==> config.mk <==
export PLATFORM = ihp-sg13g2
export DESIGN_NAME = gpr_wb_arbiter
export DESIGN_NICKNAME = d
export VERILOG_FILES = /design/src/rtl/gpr_pkg.sv /design/src/rtl/gpr_wb_arbiter_rr_arbiter.sv /design/src/rtl/gpr_wb_arbiter.sv
export SDC_FILE = /design/constraint.sdc
export NUM_CORES = 1
export LEC_CHECK = 0
export ABC_AREA = 1
export BUFFER_PORTS_ARGS = -buffer_cell sg13g2_buf_2
export CAP_MARGIN = 20
export CORE_MARGIN = 20
export CORE_UTILIZATION = 49
export DETAILED_ROUTE_END_ITERATION = 10
export MAX_ROUTING_LAYER = Metal4
export PLACE_DENSITY = 0.88
export REMOVE_ABC_BUFFERS = 1
export SYNTH_ARGS = -nofsm -noshare
export SYNTH_HDL_FRONTEND = slang
export SYNTH_SLANG_ARGS = --single-unit
==> constraint.sdc <==
create_clock -name clk -period 2.9 [get_ports clk]
set_input_delay 0.145 -clock clk [delete_from_list [all_inputs] [get_ports clk]]
set_output_delay 0.145 -clock clk [all_outputs]
set_load 0.1 [all_outputs]
==> src/rtl/gpr_pkg.sv <==
// Shared definitions for the general-purpose register file and its clients.
// Holds the register file geometry, address/data types and the write-port
// record used by the write-back arbiter, the register file and decode.
package gpr_pkg;

    localparam int GPR_AW   = 5;
    localparam int GPR_DW   = 32;
    localparam int GPR_NREG = 32;

    typedef logic [GPR_AW-1:0] gpr_addr_t;
    typedef logic [GPR_DW-1:0] gpr_data_t;

    typedef struct packed {
        logic      we;
        gpr_addr_t addr;
        gpr_data_t data;
    } gpr_wr_t;

endpackage

==> src/rtl/gpr_wb_arbiter_rr_arbiter.sv <==
// rr_arbiter: picks one requester out of a request vector.
// Build option GPR_WB_FAIR_EN:
//   defined   - rotating search starting at ptr (round robin)
//   undefined - fixed priority, requester 0 highest; no ptr port
// Ports:
//   req      in  NREQ  request vector
//   ptr      in  IW    first index searched (GPR_WB_FAIR_EN only)
//   gnt      out NREQ  one-hot grant, zero when no request
//   gnt_idx  out IW    encoded index of the grant (0 when none)
module rr_arbiter
    import gpr_pkg::*;
#(
    parameter  int NREQ = 4,
    localparam int IW   = $clog2(NREQ)
) (
    input  logic [NREQ-1:0] req,
`ifdef GPR_WB_FAIR_EN
    input  logic [IW-1:0]   ptr,
`endif
    output logic [NREQ-1:0] gnt,
    output logic [IW-1:0]   gnt_idx
);

    logic found;
    int   idx;

    always_comb begin
        gnt     = '0;
        gnt_idx = '0;
        found   = 1'b0;
        idx     = 0;
        for (int off = 0; off < NREQ; off++) begin
`ifdef GPR_WB_FAIR_EN
            idx = (int'(ptr) + off) % NREQ;
`else
            idx = off;
`endif
            if (!found && req[idx]) begin
                found    = 1'b1;
                gnt[idx] = 1'b1;
                gnt_idx  = IW'(idx);
            end
        end
    end

endmodule

==> src/rtl/gpr_wb_arbiter.sv <==
// gpr_wb_arbiter: shares the register file's single write port between
// NREQ write-back requesters with a valid/ready handshake and drives a
// registered write stage (Sw/Sc/Sin) straight into the register file.
// Writes to r0 complete their handshake but never reach the file.
// Build option GPR_WB_FAIR_EN: round-robin when defined, fixed priority
// (requester 0 highest) when undefined.
// Ports:
//   clk, rst_n   clock, asynchronous active-low reset
//   req_valid    in  NREQ      requester has a write pending
//   req_addr     in  NREQ*AW   destination register per requester
//   req_data     in  NREQ*DW   write data per requester
//   req_ready    out NREQ      one-hot grant; transfer when valid & ready
//   wb_hold      in  1         block new grants
//   Sw, Sc, Sin  out           register file write enable/address/data
//   grant_id     out IW        requester whose write is on Sw/Sc/Sin
//   busy         out 1         any req_valid high
module gpr_wb_arbiter
    import gpr_pkg::*;
#(
    parameter  int NREQ = 4,
    parameter  int AW   = GPR_AW,
    parameter  int DW   = GPR_DW,
    localparam int IW   = $clog2(NREQ)
) (
    input  logic              clk,
    input  logic              rst_n,
    input  logic [NREQ-1:0]   req_valid,
    input  logic [NREQ*AW-1:0] req_addr,
    input  logic [NREQ*DW-1:0] req_data,
    output logic [NREQ-1:0]   req_ready,
    input  logic              wb_hold,
    output logic              Sw,
    output logic [AW-1:0]     Sc,
    output logic [DW-1:0]     Sin,
    output logic [IW-1:0]     grant_id,
    output logic              busy
);

    logic [NREQ-1:0] gnt;
    logic [IW-1:0]   gnt_idx;
    logic            xfer;
    logic [AW-1:0]   sel_addr;
    logic [DW-1:0]   sel_data;

    logic            sw_q, sw_d;
    logic [AW-1:0]   sc_q, sc_d;
    logic [DW-1:0]   sin_q, sin_d;
    logic [IW-1:0]   grant_id_q, grant_id_d;
`ifdef GPR_WB_FAIR_EN
    logic [IW-1:0]   rr_ptr_q, rr_ptr_d;
`endif

    rr_arbiter #(.NREQ(NREQ)) u_arb (
        .req     (req_valid),
`ifdef GPR_WB_FAIR_EN
        .ptr     (rr_ptr_q),
`endif
        .gnt     (gnt),
        .gnt_idx (gnt_idx)
    );

    // Grants are suppressed during reset as well as under hold, so nothing
    // can handshake while the output stage is cleared.
    assign req_ready = (rst_n && !wb_hold) ? gnt : '0;
    assign xfer      = |req_ready;
    assign busy      = |req_valid;
    assign sel_addr  = req_addr[int'(gnt_idx)*AW +: AW];
    assign sel_data  = req_data[int'(gnt_idx)*DW +: DW];

    always_comb begin
        sw_d       = 1'b0;
        sc_d       = sc_q;
        sin_d      = sin_q;
        grant_id_d = grant_id_q;
`ifdef GPR_WB_FAIR_EN
        rr_ptr_d   = rr_ptr_q;
`endif
        if (xfer) begin
`ifdef GPR_WB_FAIR_EN
            rr_ptr_d = (gnt_idx == IW'(NREQ - 1)) ? '0 : gnt_idx + 1'b1;
`endif
            // r0 writes are consumed here; the write stage keeps showing the
            // last real write so grant_id always matches Sc/Sin.
            if (sel_addr != '0) begin
                sw_d       = 1'b1;
                sc_d       = sel_addr;
                sin_d      = sel_data;
                grant_id_d = gnt_idx;
            end
        end
    end

    always_ff @(posedge clk or negedge rst_n) begin
        if (!rst_n) begin
            sw_q       <= 1'b0;
            sc_q       <= '0;
            sin_q      <= '0;
            grant_id_q <= '0;
`ifdef GPR_WB_FAIR_EN
            rr_ptr_q   <= '0;
`endif
        end else begin
            sw_q       <= sw_d;
            sc_q       <= sc_d;
            sin_q      <= sin_d;
            grant_id_q <= grant_id_d;
`ifdef GPR_WB_FAIR_EN
            rr_ptr_q   <= rr_ptr_d;
`endif
        end
    end

    assign Sw       = sw_q;
    assign Sc       = sc_q;
    assign Sin      = sin_q;
    assign grant_id = grant_id_q;

endmodule

==> out/results.ini, run 1 <==
[routing]
routed-via-count=3617
drt_first_pass_iters=4
totalWireLength_um=15900
initialDrtViolationCount=209
post_drt_via_cell_ratio=5.65
ant_nets=0
post-route-drc-count=0
drt-wirelength-per-cell_um=24.9

[power]
comb_power_share=0.380
clkPwrFrac=0.125
cellInternalPower_mw=1.16
ir_drop_worst_vdd_mv=3.51
power.share.sequential=0.494
leakage_nw=223
p_sw_frac=0.364
power-per-cell-area_nw_per_um2=256
total_switching_power_uw=662

[synthesis]
synth-compound-area-share=0.185
synth.cell_area_um2=5150
muxShareOfSynthArea=0
synth-xor-area-share=0
synth.yosys.seq_area_share=0.381
synth-warning-count=1
syn-instance-count=413
synth_simple_gate_area_frac=0.352
synth.ff_latch_count=40
combinational_family_with_the_most_area_after_synthesis=simple AND/OR/NAND/NOR gates
synth_area_per_cell_um2=12.5
synth_cell_types=17

[placed_design]
port_buffer_count=199
dp.final_hpwl_um=13800
routabilityCongestion=0.749
placed_cells=631

[setup_path]
crit_path_end=Sin[27]$_DFFE_PN0P_
timing.reg2reg.worst_path_depth=2
timing.reg2reg.setup_slack_ns=2.48
cp-start-kind=input pin
critical_path.max_fanout=8
r2r_start=Sin[25]$_DFFE_PN0P_
capture_point_of_the_worst_reg_to_reg_path=Sin[25]$_DFFE_PN0P_
critPathRequiredTime_ns=3.00
worst-setup-path-type=in2reg
cp-end-kind=flip-flop
worst-endpoint-arrival_ns=1.89
critPathLaunch=req_valid[0]

[sta]
fanout_violations=0
tightest_pin_transition_ns=0.260
worst_slew_margin_rel=0.896
setup_viol=0
finalCriticalPeriod_ns=1.78
slew_violations=0
setup_repair_after_global_routing_missed_its_margin=false
finalSetupTns_ns=0
clock-skew-final_ns=0
timing.fmax_mhz=561
finalHoldWorstSlack_ns=0.183
finalCritPeriodShare=0.615
timing_hold_violations_final=0

[clock_tree]
number_of_buffers_added_by_the_clock_tree_synthesis_step=9
cts_setup_buffers=0
worstSkewPairLatency_ns=0.22
longest_clk_path_bufs=2
maximum_level_of_the_cts_h_tree=3
sinks_on_clock_net=40
clk_transition_reported_paths_ns=0.04
clk_root_buffer_cell=buf_4
cts_tree=done
ctsHoldBuffers=0
post_cts_resize_count=0

[finish]
num_antenna_cells=0
layout.core_utilization=0.707
syn_to_final_growth_pct=37.8
drive_above_1_share=0.336
layout_common_cells=buf_2 (199), nand2_1 (155), a21oi_1 (65)
instances_no_fill=640
mostFrequentLayoutCell=buf_2
layout_nets=797

[floorplanning]
floorplan.die.width_um=143
initial_core_util=0.513
design.portCount=200
die_area_um2=20300
tapcell.inserted=0
core_region_area_um2=10000
rows=26
dieHeight_um=143

[global_routing]
grt_util_all_layers=0.147
overflow=0
first_global_vias=3584
grt_max_degree=9
grt_pass1_wl_um=23900
number_of_antenna_violations_at_the_first_check_in_global_routing=0

[outcome]
outcome=finished, final reports clean

[worst_hold_path]
worst_hold_check_path_type=in2async

[flow_run]
maxCapViolations=0

[routing by layer]
| metal | GRT usage | wire [µm] | up-vias |
|---|---|---|---|
| Metal1 | - | - | 1886 |
| Metal2 | 0.285 | 8810 | 1645 |
| Metal3 | 0.152 | 6660 | 86 |
| Metal4 | 0.000466 | 465 | 0 |
| Metal5 | - | 0 | - |
[how the worst min path moves through the flow]
stage,startpoint,to,cells after the start
final,rst_n,Sin[3]$_DFFE_PN0P_,1
after global routing,rst_n,Sin[24]$_DFFE_PN0P_,1
after CTS,rst_n,Sin[24]$_DFFE_PN0P_,1
after detailed placement,grant_id[0]$_DFFE_PN0P_,grant_id[0]$_DFFE_PN0P_,2
after global placement,Sin[7]$_DFFE_PN0P_,Sin[7]$_DFFE_PN0P_,2
after floorplan,rst_n,Sc[0]$_DFFE_PN0P_,0
[synthesized netlist by cell type, drive strengths merged]
library cell  count  area share
nor2b             1      0.0018
nor3              1      0.0018
nand3            53       0.093
nor2              9       0.014
buf              34       0.072
a21oi            65        0.11
dfrbpq           40        0.38
inv               9      0.0095
nand2           160        0.23
o21ai             2      0.0035
nand2b            7       0.012
a22oi            32       0.067
[metrics by stage]
stage                     cell area [µm²]  setup slack [ns]  total power [mW]
after floorplan                      4780           -0.0791              1.38
after global placement               6970              1.04              1.58
after detailed placement             6970             0.905              1.60
after CTS                            7100              1.14              1.83
after global routing                 7100             0.908              1.89
final                                7100              1.12              1.82
[layout make-up]
cell class	instances	area (µm²)
fill	525	2950
multi-input combinational	330	2770
timing repair buffer	252	2190
sequential	40	1960
clock buffer	9	131
inverter	9	49.0
[power groups by stage]
| stage | clock, mW | combinational, mW | sequential, mW |
|---|---|---|---|
| after global placement | 0 | 0.681 | 0.903 |
| after detailed placement | 0 | 0.693 | 0.906 |
| after floorplan | 0 | 0.141 | 1.24 |
| after global routing | 0.255 | 0.729 | 0.905 |
| final | 0.228 | 0.691 | 0.898 |
| after CTS | 0.235 | 0.693 | 0.899 |
[cell families (layout without fill, tap and decap cells)]
logic type / Yosys count / in the layout
AND/OR/NAND/NOR: 231 / 231
buffers and inverters: 43 / 270
AO/OA/AOI/OAI: 99 / 99
flip-flops: 40 / 40
[critical path, stage by stage]
cell and delay (ns):
buf_2 0.07, nor2_2 0.09, nand2_2 0.14, nand2_2 0.09, buf_1 0.15, buf_1 0.17, nand2b_1 0.08, nand3_1 0.06
o21ai_1 0.07, nor2_1 0.09, nand2_2 0.11, nand2_2 0.07, buf_1 0.14, buf_1 0.14, buf_1 0.16, nand2_1 0.08
nand2_1 0.04
[sequential cells by signal, summed over array words and instances, names as in the netlist]
name      count
Sc            5
grant_id      2
Sw            1
Sin          32
(Power assumes the default switching activity.)
==> inputs of run 2 (changes only) <==
--- a/config.mk
+++ b/config.mk
@@ -9,10 +9,10 @@
 export BUFFER_PORTS_ARGS = -buffer_cell sg13g2_buf_2
 export CAP_MARGIN = 20
 export CORE_MARGIN = 20
-export CORE_UTILIZATION = 49
+export CORE_UTILIZATION = 46
 export DETAILED_ROUTE_END_ITERATION = 10
 export MAX_ROUTING_LAYER = Metal4
-export PLACE_DENSITY = 0.88
+export PLACE_DENSITY = 0.83
 export REMOVE_ABC_BUFFERS = 1
 export SYNTH_ARGS = -nofsm -noshare
 export SYNTH_HDL_FRONTEND = slang
==> constraint.sdc (replaced) <==
create_clock -name clk -period 1.84 [get_ports clk]
set_input_delay 0.092 -clock clk [delete_from_list [all_inputs] [get_ports clk]]
set_output_delay 0.092 -clock clk [all_outputs]
set_load 0.1 [all_outputs]
==> out/results.ini, run 2 (synthesis gave the netlist of run 1 again) <==
[outcome]
outcome=finished, final reports clean  ; unchanged

[floorplanning]
rows=27  ; was 26
dieHeight_um=146  ; was 143 µm
design.portCount=200  ; unchanged
floorplan.die.width_um=146  ; was 143 µm
initial_core_util=0.478  ; was 0.513
core_region_area_um2=10800  ; was 10,000 µm²
die_area_um2=21300  ; was 20,300 µm²
tapcell.inserted=0  ; unchanged

[setup_path]
capture_point_of_the_worst_reg_to_reg_path=grant_id[0]$_DFFE_PN0P_  ; was Sin[25]$_DFFE_PN0P_
critPathRequiredTime_ns=1.94  ; was 3.00 ns
cp-start-kind=input pin  ; unchanged
r2r_start=grant_id[0]$_DFFE_PN0P_  ; was Sin[25]$_DFFE_PN0P_
worst-setup-path-type=in2reg  ; unchanged
timing.reg2reg.worst_path_depth=2  ; unchanged
critical_path.max_fanout=8  ; unchanged
timing.reg2reg.setup_slack_ns=1.42  ; was 2.48 ns
cp-end-kind=flip-flop  ; unchanged
worst-endpoint-arrival_ns=1.50  ; was 1.89 ns

[finish]
num_antenna_cells=0  ; unchanged
filler_cell_count=585  ; was 525
drive_above_1_share=0.340  ; was 0.336
number_of_flip_flops_under_the_largest_register_name=32  ; unchanged
syn_to_final_growth_pct=39.0  ; was 37.8%
mostFrequentLayoutCell=buf_2  ; unchanged
layout_common_cells=buf_2 (202), nand2_1 (155), a21oi_1 (65)  ; was buf_2 (199), nand2_1 (155), a21oi_1 (65)
layout_nets=802  ; was 797

[routing]
drt_first_pass_iters=4  ; unchanged
routed-via-count=3605  ; was 3,617
ant_nets=0  ; unchanged
initialDrtViolationCount=187  ; was 209
totalWireLength_um=16200  ; was 15,900 µm
post_drt_via_cell_ratio=5.59  ; was 5.65
drt-wirelength-per-cell_um=25.0  ; was 24.9 µm
post-route-drc-count=0  ; unchanged

[sta]
tightest_pin_transition_ns=0.389  ; was 0.260 ns
worst_slew_margin_rel=0.845  ; was 0.896
finalSetupTns_ns=0  ; unchanged
timing_hold_violations_final=0  ; unchanged
finalCritPeriodShare=0.760
slew_violations=0  ; unchanged
fanout_violations=0  ; unchanged
timing.fmax_mhz=715
clock-skew-final_ns=0  ; unchanged
setup_viol=0  ; unchanged
finalHoldWorstSlack_ns=0.117  ; was 0.183 ns
setup_repair_after_global_routing_missed_its_margin=false  ; unchanged
finalCriticalPeriod_ns=1.40

[clock_tree]
longest_clk_path_bufs=2  ; unchanged
clk_root_buffer_cell=buf_4  ; unchanged
sinks_on_clock_net=40  ; unchanged
post_cts_resize_count=0  ; unchanged
cts_tree=done  ; unchanged
maximum_level_of_the_cts_h_tree=3  ; unchanged
cts_setup_buffers=0  ; unchanged
worstSkewPairLatency_ns=0.22  ; about the same
ctsHoldBuffers=0  ; unchanged
clk_transition_reported_paths_ns=0.04  ; about the same
number_of_buffers_added_by_the_clock_tree_synthesis_step=9  ; unchanged

[global_routing]
grt_max_degree=9  ; unchanged
overflow=0  ; unchanged
first_global_vias=3713  ; was 3,584
grt_pass1_wl_um=24700  ; was 23,900 µm
grt_util_all_layers=0.142  ; was 0.147
number_of_antenna_violations_at_the_first_check_in_global_routing=0  ; unchanged

[worst_hold_path]
worst_hold_check_path_type=in2async  ; unchanged

[placed_design]
port_buffer_count=199  ; unchanged
routabilityCongestion=0.762  ; was 0.749
dp.final_hpwl_um=14100  ; was 13,800 µm

[power]
ir_drop_worst_vdd_mv=8.39  ; was 3.51 mV
leakage_nw=266  ; was 223 nW
power-per-cell-area_nw_per_um2=401  ; was 256 nW/µm²

[flow_run]
maxCapViolations=0  ; unchanged

[run 2: cell types whose count changed in the layout (fill, tap and decap cells not counted)]
cell / previous run / this run
buf_2: 199 / 202
buf_1: 53 / 54
buf_8: 0 / 1
[run 2: layer usage]
metal   track usage  part of all wire  vias to the layer above  wire length (µm)
Metal2        0.259              0.53                     1626              8520
Metal4            0             0.026                        0               426
Metal3        0.162              0.45                       89              7210
Metal1            -                 -                     1890                 -
Metal5            -                 0                        -                 0
[run 2: critical path: stages]
cell,delay (ns)
buf_2,0.07
nor2_2,0.10
nand2_2,0.13
nand2_2,0.07
buf_1,0.16
nand2b_1,0.09
nand3_1,0.06
nand2_1,0.07
nor2_1,0.09
nand2_2,0.13
nand2_2,0.10
buf_1,0.19
nand2_1,0.09
nand2_1,0.05
[run 2: worst max-delay path by stage]
stage	start	to
after global routing	req_valid[0]	Sin[24]$_DFFE_PN0P_
after detailed placement	req_valid[1]	Sin[1]$_DFFE_PN0P_
final	req_valid[1]	Sin[1]$_DFFE_PN0P_
after global placement	req_valid[3]	Sin[8]$_DFFE_PN0P_
after floorplan	req_valid[3]	Sc[0]$_DFFE_PN0P_
after CTS	req_valid[1]	Sin[24]$_DFFE_PN0P_
[run 2: stage by stage]
stage	cell area, µm²	setup WS (ns)	power [mW]	utilization	cells
finish	7160	0.442	2.87	0.664	645
global placement	7030	0.288	2.50	0.652	636
floorplan	4780	-1.09	2.17	-	379
global route	7160	0.283	2.99	0.664	645
CTS	7160	0.442	2.88	0.664	645
detailed placement	7030	0.210	2.52	0.652	636
[run 2: report_power, final]
| part | switching (mW) | internal [mW] |
|---|---|---|
| registers | 0.0479 | 1.37 |
| clock network | 0.185 | 0.179 |
| logic | 0.814 | 0.280 |
| total | 1.05 | 1.83 |
[run 2: layout make-up]
cell class                 instances  area (µm²)  share of cell area
multi-input combinational        330        2770               0.387
inverter                           9        49.0             0.00684
timing repair buffer             257        2250               0.314
sequential                        40        1960               0.274
clock buffer                       9         131              0.0183
